<file path="src/rtl/instr_fetch.sv">
`default_nettype none
// ============================================================================
//  Module      : instr_fetch
//  Description : Instruction fetch stage. Issues one word read at a time to
//                instruction memory, presents fetched words to decode, holds
//                one word in a skid buffer while decode stalls, and redirects
//                on decode jumps or execute-stage mispredict corrections.
//                Reads that are in flight when a redirect lands are drained
//                and their data discarded.
//  Ports       : clk, rst_n (async, active-low)
//                imem_re/imem_addr/imem_rdy/imem_data - memory read port
//                instr/i_addr/instr_valid             - word to decode
//                stall                                - decode back-pressure
//                jump/J_sel/new_PC/reg_target         - decode redirect
//                mispredict/fix_PC                    - execute redirect
//  Revision    : 1.0 - initial release
// ============================================================================
module instr_fetch (
    input  logic        clk,
    input  logic        rst_n,
    output logic        imem_re,
    output logic [15:0] imem_addr,
    input  logic        imem_rdy,
    input  logic [15:0] imem_data,
    output logic [15:0] instr,
    output logic [15:0] i_addr,
    output logic        instr_valid,
    input  logic        stall,
    input  logic        jump,
    input  logic        J_sel,
    input  logic [15:0] new_PC,
    input  logic [15:0] reg_target,
    input  logic        mispredict,
    input  logic [15:0] fix_PC
);

    localparam logic [15:0] C_NOP = 16'hF000;

    typedef enum logic [1:0] {
        FETCH = 2'd0,
        FULL  = 2'd1,
        DRAIN = 2'd2
    } state_t;

    state_t      r_state;
    logic [15:0] r_pc;
    logic [15:0] r_buf_data;
    logic [15:0] r_buf_addr;
    logic [15:0] r_instr;
    logic [15:0] r_i_addr;
    logic        r_valid;

    logic        w_jump_acc;
    logic        w_redirect;
    logic [15:0] w_target;

    // A jump only counts against a real word that decode is consuming this
    // cycle; a simultaneous mispredict overrides it.
    assign w_jump_acc = jump & r_valid & ~stall & ~mispredict;
    assign w_redirect = mispredict | w_jump_acc;
    assign w_target   = mispredict ? fix_PC : (J_sel ? reg_target : new_PC);

    // Request is gated by rst_n so nothing is issued while reset is held,
    // yet the first request appears in the very cycle reset is released.
    assign imem_re     = rst_n & (r_state == FETCH);
    assign imem_addr   = r_pc;
    assign instr       = r_instr;
    assign i_addr      = r_i_addr;
    assign instr_valid = r_valid;

    always_ff @(posedge clk or negedge rst_n) begin
        if (!rst_n) begin
            r_state    <= FETCH;
            r_pc       <= 16'h0000;
            r_buf_data <= 16'h0000;
            r_buf_addr <= 16'h0000;
            r_instr    <= C_NOP;
            r_i_addr   <= 16'h0000;
            r_valid    <= 1'b0;
        end else if (w_redirect) begin
            r_pc       <= w_target;
            r_buf_data <= 16'h0000;
            r_buf_addr <= 16'h0000;
            r_instr    <= C_NOP;
            r_valid    <= 1'b0;
            case (r_state)
                // A read still in flight must be drained before the new
                // target is requested, keeping one outstanding read at most.
                FETCH:   r_state <= imem_rdy ? FETCH : DRAIN;
                FULL:    r_state <= FETCH;
                DRAIN:   r_state <= imem_rdy ? FETCH : DRAIN;
                default: r_state <= FETCH;
            endcase
        end else begin
            case (r_state)
                FETCH: begin
                    if (imem_rdy) begin
                        r_pc <= r_pc + 16'd1;
                        if (!stall) begin
                            r_instr  <= imem_data;
                            r_i_addr <= r_pc;
                            r_valid  <= 1'b1;
                        end else begin
                            // Decode is busy: park the word, outputs hold.
                            r_buf_data <= imem_data;
                            r_buf_addr <= r_pc;
                            r_state    <= FULL;
                        end
                    end else if (!stall) begin
                        // Decode took the current word and nothing replaces it.
                        r_instr <= C_NOP;
                        r_valid <= 1'b0;
                    end
                end
                FULL: begin
                    if (!stall) begin
                        r_instr  <= r_buf_data;
                        r_i_addr <= r_buf_addr;
                        r_valid  <= 1'b1;
                        r_state  <= FETCH;
                    end
                end
                DRAIN: begin
                    // Stale word returns and is dropped; fetch_pc already
                    // holds the redirect target.
                    if (imem_rdy) begin
                        r_state <= FETCH;
                    end
                end
                default: r_state <= FETCH;
            endcase
        end
    end

endmodule
`default_nettype wire

</file>
<file path="config.mk">
export PLATFORM = asap7
export DESIGN_NAME = instr_fetch
export DESIGN_NICKNAME = d
export VERILOG_FILES = /design/src/rtl/instr_fetch.sv
export SDC_FILE = /design/constraint.sdc
export NUM_CORES = 1
export LEC_CHECK = 0
export ABC_CLOCK_PERIOD_IN_PS = 250
export BUFFER_PORTS_ARGS = -buffer_cell BUFx3_ASAP7_75t_R
export CORE_UTILIZATION = 40
export CORNER = BC
export DETAILED_ROUTE_END_ITERATION = 12
export GPL_ROUTABILITY_DRIVEN = 0
export PLACE_DENSITY = 0.67
export SYNTH_ARGS = -nofsm -noshare
export SYNTH_HDL_FRONTEND = slang
export SYNTH_SLANG_ARGS = --single-unit
</file>
<file path="constraint.sdc">
# times in ps, capacitances in fF
create_clock -name clk -period 250 [get_ports clk]
set_clock_uncertainty 20 [all_clocks]
set_input_delay 25 -clock clk [delete_from_list [all_inputs] [get_ports clk]]
set_output_delay 25 -clock clk [all_outputs]
set_load 5 [all_outputs]
</file>
==> results.json, run 1 <==
{
  "status": "finished with violations",
  "violations": "negative hold slack",
  "n_antenna_cell": 0,
  "dieArea_um2": 225,
  "syn_inst": 485,
  "vias": 5537,
  "p_sw_share_pct": 38.1,
  "path_max_fanout": 7,
  "initial_core_util_pct": 41.1,
  "drc": 0,
  "dp_hpwl_mm": 1.14,
  "grt_pass1_wl_mm": 2.51,
  "power_density_nw_per_um2": 14000,
  "critPathKind": "flip-flop to flip-flop",
  "tns_ps": 0,
  "firstDrtPassIters": 4,
  "ys_top_cells_by_area": "DFFASRHQNx1 (47%), OA211x2 (9.1%), AO21x1 (8.0%)",
  "leakage_nw": 48.2,
  "hold_buffers": 90,
  "root_buffer": "BUFx4",
  "nets": 845,
  "setup_viol": 0,
  "synth_simple_gate_area_share_pct": 17.9,
  "clk_latency_ps": 49,
  "drive_gt1_share_pct": 45.7,
  "core_area_um2": 164,
  "vdd_ir_drop_max_mv": 4.10,
  "use_m3_pct": 15.9,
  "synth.top_cells.by_count": "DFFASRHQNx1 (83), INVx1 (67), AO21x1 (62), OA211x2 (53), NAND2x1 (45)",
  "clkPwrFrac_pct": 24.8,
  "cts-resized-gates": 0,
  "synth_comb_area_leader": "compound AO/OA/AOI/OAI gates",
  "p_comb_share_pct": 38.8,
  "ys_ff_latch": 83,
  "drtIter0Drc": 71,
  "clk_pin_slew_ps": 21,
  "yosysWarnings": 1,
  "final_antenna_net_count": 0,
  "arrival_ps": 252,
  "grt-busiest-layer": "M2",
  "drt-total-wl_mm": 1.55,
  "max_slew_margin_pct": 58.3,
  "worstHoldPathType": "primary input to async pin",
  "ys_dominant_reg_cell": "DFFASRHQNx1",
  "syn_area_per_cell_um2": 0.139,
  "syn_to_final_growth_pct": 35.9,
  "grtUsageTotal_pct": 8.39,
  "yosysTopAreaCell": "DFFASRHQNx1",
  "grt_util_m2_pct": 19.2,
  "rsz0062_at_grt": "no",
  "maxCapViolCount": 0,
  "cts_buffers": 9,
  "synth_most_common_cell": "DFFASRHQNx1",
  "synth-seq-area-share_pct": 46.5,
  "placed_cells": 763,
  "pwr-share-seq_pct": 36.3,
  "worstMarginPinSlew_ps": 133,
  "async_reset_ff_share_pct": 100,
  "synth_compound_area_share_pct": 24.7,
  "synthDistinctLibCells": 28,
  "routedWlPerCell_um": 1.78,
  "synth_top_area_share_pct": 46.5,
  "worstSetupStartpointType": "flip-flop",
  "cts_buffer_depth": 2,
  "fp.dieW_um": 15.0,
  "grt_max_degree": 84,
  "slew_violations": 0,
  "grt_overflow": 0,
  "fmax_mhz": 4240,
  "period_share_pct": 94.5,
  "p_switching_w": 0.000491,
  "fp.dieH_um": 15.0,
  "synth_xor_area_share_pct": 2.93,
  "cts_setup_buffers": 0,
  "cts_tree": "built",
  "final_area_um2": 92.0,
  "r2r_setup_slack_ps": 14,
  "synth_fa_ha_area_share_pct": 0,
  "grt_pass1_vias": 5252,
  "io-pin-count": 121,
  "placed_cell_area_um2": 83.4,
  "portBuffers": 120,
  "h-tree-depth": 3,
  "internal_power_w": 0.000799,
  "vias_per_cell": 6.34,
  "cp-end-kind": "flip-flop",
  "fin_cells": 873,
  "clock-sinks": 83,
  "hold_viol_final": 7,
  "grt_use_m4_pct": 2.91,
  "fin_crit_ps": 236,
  "syn-cell-area_um2": 67.7,
  "crit_required_ps": 266,
  "row_count": 47,
  "whs_ps": -0.423
}
[power groups by stage]
| stage | Sequential (W) | Combinational [W] | Clock, W |
|---|---|---|---|
| global route | 0.000472 | 0.000522 | 0.000338 |
| CTS | 0.000469 | 0.000501 | 0.000323 |
| floorplan | 0.000477 | 0.000318 | 0 |
| detailed placement | 0.000480 | 0.000468 | 0 |
| finish | 0.000469 | 0.000501 | 0.000320 |
| global placement | 0.000479 | 0.000464 | 0 |
[worst paths after layout]
path	startpoint	endpoint	cells past startpoint
worst min register to register	instr[2]$_DFFE_PN0P_	instr[2]$_DFFE_PN0P_	1
min in group clk	imem_data[4]	r_buf_data[4]$_DFFE_PN0P_	5
max in group asynchronous	rst_n	instr[15]$_DFFE_PN1P_	4
worst max-delay path	imem_addr[1]$_DFFE_PN0P_	imem_addr[13]$_DFFE_PN0P_	5
worst max register to register	imem_addr[1]$_DFFE_PN0P_	imem_addr[13]$_DFFE_PN0P_	5
worst min-delay path	rst_n	imem_addr[14]$_DFFE_PN0P_	4
[state kept, by name, summed over array words and instances (netlist names)]
signal / count
imem_addr: 16
r_state: 2
i_addr: 16
instr: 16
instr_valid: 1
r_buf_addr: 16
r_buf_data: 16
[critical path, stage by stage (launching register included)]
cell         delay (ps)
DFFASRHQNx1          51
OR4x1                37
OR5x1                52
OR4x1                35
XNOR2x1              11
AO21x2               17
[stage by stage]
step	worst slack, ps	power, W	utilization [%]	hold WS (ps)
global route	8.80	0.00133	55.9	0.447
floorplan	22.4	0.000795	-	-20.8
detailed placement	19.2	0.000948	50.7	18.5
CTS	15.8	0.00129	55.7	0.146
global placement	21.5	0.000943	50.7	18.5
finish	13.9	0.00129	55.9	-0.423
[cell type report]
cell class,count,area [um^2]
Tap cell,94,2.74
Sequential cell,83,31.5
Multi-Input combinational cell,302,30.8
Clock buffer,10,1.15
Clock inverter,6,0.554
Tie cell,83,3.63
Inverter,67,2.93
Timing Repair Buffer,228,18.7
Fill cell,880,72.5
[layer usage]
layer	part of all wire, %	routed length, um	vias up
M4	10	159	72
M6	0	0	0
M1	-	-	2134
M2	38	588	2992
M7	0	0	-
M3	47	727	339
M5	5.1	79	0
[cell families (layout without fill, tap and decap cells)]
kind of cell | count (synthesis) | after routing
other | 1 | 83
DFF | 83 | 83
and+or+nand+nor | 136 | 136
xor gates and xnor gates | 12 | 12
AOI/OAI and AO/OA | 154 | 154
buffers and inverters | 99 | 311
[cell usage in the layout (no fill, tap or decap), drive strengths merged]
| cell type | n |
|---|---|
| NAND2 | 45 |
| AND2 | 24 |
| OR3 | 15 |
| AOI21 | 2 |
| OA21 | 9 |
| DFFASRHQN | 83 |
| OA22 | 1 |
| OA211 | 53 |
| OAI22 | 19 |
| BUF | 238 |
| AOI22 | 2 |
| INV | 73 |
| AO21 | 63 |
| AND3 | 18 |
| TIEHI | 83 |
| NOR2 | 8 |
| OR2 | 16 |
| NAND3 | 1 |
| OR4 | 8 |
| XNOR2 | 12 |
| OR5 | 1 |
| AOI211 | 1 |
| AO32 | 1 |
| OAI21 | 3 |
Note: power is estimated with default switching activity, not from simulation.
==> inputs of run 2 (changes only) <==
--- a/config.mk
+++ b/config.mk
@@ -5,13 +5,14 @@
 export SDC_FILE = /design/constraint.sdc
 export NUM_CORES = 1
 export LEC_CHECK = 0
+export ABC_AREA = 1
 export ABC_CLOCK_PERIOD_IN_PS = 250
 export BUFFER_PORTS_ARGS = -buffer_cell BUFx3_ASAP7_75t_R
-export CORE_UTILIZATION = 40
+export CORE_UTILIZATION = 41
 export CORNER = BC
 export DETAILED_ROUTE_END_ITERATION = 12
 export GPL_ROUTABILITY_DRIVEN = 0
-export PLACE_DENSITY = 0.67
+export PLACE_DENSITY = 0.68
 export SYNTH_ARGS = -nofsm -noshare
 export SYNTH_HDL_FRONTEND = slang
 export SYNTH_SLANG_ARGS = --single-unit
==> results.json, run 2 <==
{
  "status": "complete, no violations",
  "slew_violations": 0,
  "critPathKind": "flip-flop to flip-flop",
  "pwr-share-seq_pct": 35.7,
  "syn_area_per_cell_um2": 0.129,
  "r2r_setup_slack_ps": 23,
  "fin_crit_ps": 227,
  "syn_inst": 615,
  "syn-cell-area_um2": 79.6,
  "cp-end-kind": "flip-flop",
  "power.total_w": 0.00151,
  "setup_viol": 0,
  "p_sw_share_pct": 40.6,
  "period_share_pct": 90.6,
  "nets": 979,
  "synth.top_cells.by_count": "NAND2x1 (88), INVx1 (85), DFFASRHQNx1 (83), NOR2x1 (76), AO21x1 (53)",
  "m4WireLength_um": 155,
  "final_antenna_net_count": 0,
  "wl_m3_um": 860,
  "worstHoldPathType": "primary input to flip-flop",
  "fin_cells": 1015,
  "dp_hpwl_mm": 1.36,
  "fp.dieH_um": 15.9,
  "grt_overflow": 0,
  "cts_setup_buffers": 0,
  "root_buffer": "BUFx4",
  "vias": 6233,
  "grtUsageTotal_pct": 8.72,
  "ff2ff_path_depth": 7,
  "synth_fa_ha_area_share_pct": 0,
  "ys_ff_latch": 83,
  "leakage_nw": 50.9,
  "core_area_um2": 191,
  "hold_viol_final": 0,
  "clkPwrFrac_pct": 21.4,
  "grt_pass1_vias": 6149,
  "max_slew_margin_pct": 59.7,
  "row_count": 51,
  "routedLengthm2_um": 673,
  "placed_cells": 906,
  "internal_power_w": 0.000898,
  "fp.dieW_um": 15.9,
  "ys_top_cells_by_area": "DFFASRHQNx1 (40%), NAND2x1 (9.7%), NOR2x1 (8.4%)",
  "p_switching_w": 0.000614,
  "async_reset_ff_share_pct": 100,
  "drc": 0,
  "portBuffers": 120,
  "ys_dominant_reg_cell": "DFFASRHQNx1",
  "yosysWarnings": 1,
  "holdPathEnd": "r_buf_addr[2]$_DFFE_PN0P_",
  "dieArea_um2": 254,
  "pre_cts_slack_ps": 30.7,
  "maxCapViolCount": 0,
  "io-pin-count": 121,
  "path_max_fanout": 33,
  "crit_required_ps": 272,
  "hold_buffers": 92,
  "tns_ps": 0,
  "drive_gt1_share_pct": 32.9,
  "initial_core_util_pct": 41.6,
  "setup_slack_ps": 23.4,
  "synth-seq-area-share_pct": 39.5,
  "p_comb_share_pct": 43.0,
  "syn_to_final_growth_pct": 31.2,
  "n_antenna_cell": 0,
  "synth_compound_area_share_pct": 26.9,
  "cts-resized-gates": 0,
  "cts_buffers": 9,
  "worstMarginPinSlew_ps": 129,
  "grt_max_degree": 84,
  "worstSetupStartpointType": "flip-flop",
  "reg2reg_to": "r_buf_addr[14]$_DFFE_PN0P_",
  "grt_pass1_wl_mm": 2.88,
  "cts_buffer_depth": 2,
  "vdd_ir_drop_max_mv": 3.52,
  "cts_tree": "built",
  "power_density_nw_per_um2": 14500,
  "clk_latency_ps": 48,
  "drtIter0Drc": 58,
  "rsz0062_at_grt": "no",
  "fmax_mhz": 4410,
  "final_util_pct": 54.6,
  "most-common-layout-cells": "BUFx3 (135), BUFx2 (95), NAND2x1 (88)",
  "arrival_ps": 248,
  "firstDrtPassIters": 4,
  "min-delay-start": "mispredict",
  "vias_per_cell": 6.14,
  "synthDistinctLibCells": 32,
  "r2r_start": "r_state[1]$_DFFE_PN0P_",
  "clock-sinks": 83,
  "clk_pin_slew_ps": 19,
  "synth_xor_area_share_pct": 0.605,
  "worstHoldPathCells": 4,
  "final_common_cell": "BUFx3",
  "yosysTopAreaCell": "DFFASRHQNx1",
  "synth_comb_area_leader": "compound AO/OA/AOI/OAI gates",
  "synth_most_common_cell": "NAND2x1",
  "routedWlPerCell_um": 1.73,
  "synth_top_area_share_pct": 39.5,
  "synth_simple_gate_area_share_pct": 23.9,
  "drt-total-wl_mm": 1.75,
  "h-tree-depth": 3
}
==> run 2: through the flow <==
step / cell area, um^2 / hold WS [ps]
after CTS: 104 / 0.246
after global placement: 95.8 / 16.8
after global routing: 104 / 1.68
after floorplan: 83.1 / -20.8
final: 104 / 1.92
after detailed placement: 95.8 / 17.2
==> run 2: area by class of cell <==
| cell class | instances | area, um^2 |
|---|---|---|
| fill | 1004 | 86.8 |
| multi-input combinational | 404 | 40.9 |
| sequential | 83 | 31.5 |
| timing repair buffer | 234 | 19.5 |
| inverter | 93 | 4.20 |
| tie | 83 | 3.63 |
| tap | 102 | 2.97 |
| clock buffer | 13 | 1.47 |
| clock inverter | 3 | 0.248 |
==> run 2: critical path, stage by stage, from the launching register on <==
cell         delay, ps
DFFASRHQNx1         58
AND2x2              26
NAND2x2             19
INVx2                9
AO21x1              21
BUFx6f              25
NAND2x1             20
OAI21x1             10
==> run 2: cell families (layout without fill, tap and decap cells) <==
| family | after synthesis | in the layout |
|---|---|---|
| and+or+nand+nor | 209 | 209 |
| AOI/OAI and AO/OA | 192 | 192 |
| buffers and inverters | 127 | 343 |
| DFF | 83 | 83 |
| xor gates and xnor gates | 3 | 3 |
| other | 1 | 83 |
==> run 2: worst max path at each step <==
stage / cells past startpoint / to / start
2_1_floorplan: 7 / i_addr[11]$_DFFE_PN0P_ / r_state[1]$_DFFE_PN0P_
3_3_place_gp: 7 / r_buf_addr[15]$_DFFE_PN0P_ / r_state[1]$_DFFE_PN0P_
3_5_place_dp: 7 / instr[1]$_DFFE_PN0P_ / stall
4_1_cts: 7 / r_buf_addr[15]$_DFFE_PN0P_ / r_state[1]$_DFFE_PN0P_
5_1_grt: 7 / r_buf_addr[12]$_DFFE_PN0P_ / r_state[1]$_DFFE_PN0P_
6_report: 7 / r_buf_addr[14]$_DFFE_PN0P_ / r_state[1]$_DFFE_PN0P_
==> run 2: routing by layer <==
layer	global-route usage (%)	up-vias	part of all wire [%]
M7	0	-	0
M6	0	0	0
M5	2.38	0	3.7
M4	2.49	71	8.8
M3	17.7	338	49
M2	20.0	3332	38
M1	-	2492	-
==> run 2: power groups by stage <==
stage	registers, W	logic (W)	clock network (W)
after floorplan	0.000535	0.000458	0
after global placement	0.000549	0.000610	0
after detailed placement	0.000551	0.000614	0
after CTS	0.000540	0.000653	0.000327
after global routing	0.000544	0.000680	0.000341
final	0.000539	0.000650	0.000323
==> inputs of run 3 (changes only) <==
--- a/config.mk
+++ b/config.mk
@@ -8,6 +8,7 @@
 export ABC_AREA = 1
 export ABC_CLOCK_PERIOD_IN_PS = 250
 export BUFFER_PORTS_ARGS = -buffer_cell BUFx3_ASAP7_75t_R
+export CORE_ASPECT_RATIO = 0.8
 export CORE_UTILIZATION = 41
 export CORNER = BC
 export DETAILED_ROUTE_END_ITERATION = 12
==> results.json, run 3 (synthesis results as in run 2) <==
{
  "status": "complete, no violations",
  "worstSetupStartpointType": "flip-flop",
  "setup_slack_ps": 13.3,
  "fp.dieW_um": 17.6,
  "pre_cts_slack_ps": 34.4,
  "worstMarginPinSlew_ps": 113,
  "power_density_nw_per_um2": 14500,
  "hold_buffers": 99,
  "root_buffer": "BUFx4",
  "row_count": 45,
  "most-common-layout-cells": "BUFx3 (135), BUFx2 (103), NAND2x1 (88)",
  "hold_viol_final": 0,
  "leakage_nw": 51.4,
  "placed_cells": 894,
  "drive_gt1_share_pct": 33.6,
  "clock-sinks": 83,
  "cts_buffer_depth": 2,
  "routedLengthm2_um": 727,
  "routed.top_layer": "M5",
  "routedWlPerCell_um": 1.80,
  "cp-end-kind": "flip-flop",
  "fin_crit_ps": 237,
  "grtUsageTotal_pct": 9.03,
  "final_antenna_net_count": 0,
  "cts_tree": "built",
  "dp_hpwl_mm": 1.41,
  "grt_max_degree": 45,
  "critPathKind": "flip-flop to flip-flop",
  "drt-total-wl_mm": 1.82,
  "setup_viol": 0,
  "vias_per_cell": 6.34,
  "r2r_setup_slack_ps": 13,
  "fillers": 992,
  "clk_latency_ps": 49,
  "cts_setup_buffers": 0,
  "wl_m3_um": 832,
  "tns_ps": 0,
  "rsz0062_at_grt": "no",
  "cts_buffers": 9,
  "clk_pin_slew_ps": 21,
  "grt_pass1_wl_mm": 2.98,
  "cts-resized-gates": 0,
  "io-pin-count": 121,
  "grt_pass1_vias": 6023,
  "grt_overflow": 0,
  "arrival_ps": 255,
  "firstDrtPassIters": 4,
  "fin_cells": 1013,
  "crit_required_ps": 269,
  "portBuffers": 120,
  "m4WireLength_um": 204,
  "syn_to_final_growth_pct": 31.9,
  "core_area_um2": 188,
  "path_max_fanout": 6,
  "final_common_cell": "BUFx3",
  "nets": 989,
  "drc": 0,
  "fp.dieH_um": 14.5,
  "vias": 6426,
  "maxCapViolCount": 0,
  "period_share_pct": 94.7,
  "dieArea_um2": 254,
  "drtIter0Drc": 132,
  "h-tree-depth": 3,
  "n_antenna_cell": 0,
  "worstHoldPathType": "primary input to flip-flop",
  "max_slew_margin_pct": 64.8,
  "slew_violations": 0,
  "initial_core_util_pct": 42.3,
  "vdd_ir_drop_max_mv": 3.87,
  "fmax_mhz": 4220
}
-- run 3: cell types whose count changed in the layout (fill, tap and decap cells not counted) --
cell and delta:
BUFx8 -1, INVx3 -1, CKINVDCx5p33 +1, BUFx2 +8
INVx4 +3
-- run 3: area by class of cell --
| cell class | count | area, um^2 | area share [%] |
|---|---|---|---|
| repair buffers | 244 | 20.2 | 19.2 |
| tie cells | 83 | 3.63 | 3.46 |
| multi-input cells | 404 | 40.9 | 39.0 |
| flip-flops and latches | 83 | 31.5 | 30.0 |
| well taps | 90 | 2.62 | 2.50 |
| inverters | 93 | 4.20 | 4.00 |
| clock inverters | 6 | 0.758 | 0.723 |
| clock buffers | 10 | 1.15 | 1.10 |
-- run 3: stage by stage --
stage	total power, W	cell area [um^2]	hold slack (ps)	utilization [%]
after floorplan	0.000993	83.1	-20.8	-
after global placement	0.00116	95.5	16.6	50.7
after detailed placement	0.00117	95.5	17.5	50.7
after CTS	0.00153	105	0.0778	55.6
after global routing	0.00158	105	0.141	55.7
final	0.00152	105	1.76	55.7
-- run 3: critical path: stages (launching register included) --
cell and delay, ps:
DFFASRHQNx1 56, INVx3 10, NAND2x1 9, OAI21x1 22, BUFx3 24, OAI21x1 9, BUFx2 14, AO21x1 15
BUFx2 13, BUFx2 14, OAI21x1 5, BUFx2 14
-- run 3: path summary, 6_finish.rpt --
path | startpoint | endpoint | cells past startpoint
setup reg to reg | instr_valid$_DFFE_PN0P_ | imem_addr[4]$_DFFE_PN0P_ | 11
hold reg to reg | r_buf_data[7]$_DFFE_PN0P_ | r_buf_data[7]$_DFFE_PN0P_ | 1
setup / recovery | instr_valid$_DFFE_PN0P_ | imem_addr[4]$_DFFE_PN0P_ | 11
max in group asynchronous | rst_n | instr[12]$_DFFE_PN1P_ | 4
hold / removal | imem_rdy | instr[12]$_DFFE_PN1P_ | 5
min in group asynchronous | rst_n | imem_addr[7]$_DFFE_PN0P_ | 4
-- run 3: power by group --
group	internal (W)	switching [W]
registers	0.000466	0.0000744
logic	0.000287	0.000370
clock network	0.000130	0.000192
-- run 3: metal layers --
| metal | vias to the layer above | global-route usage [%] |
|---|---|---|
| M1 | 2512 | - |
| M5 | 0 | 2.71 |
| M3 | 411 | 16.5 |
| M4 | 65 | 2.85 |
| M7 | - | 0 |
| M6 | 0 | 0 |
| M2 | 3438 | 22.4 |
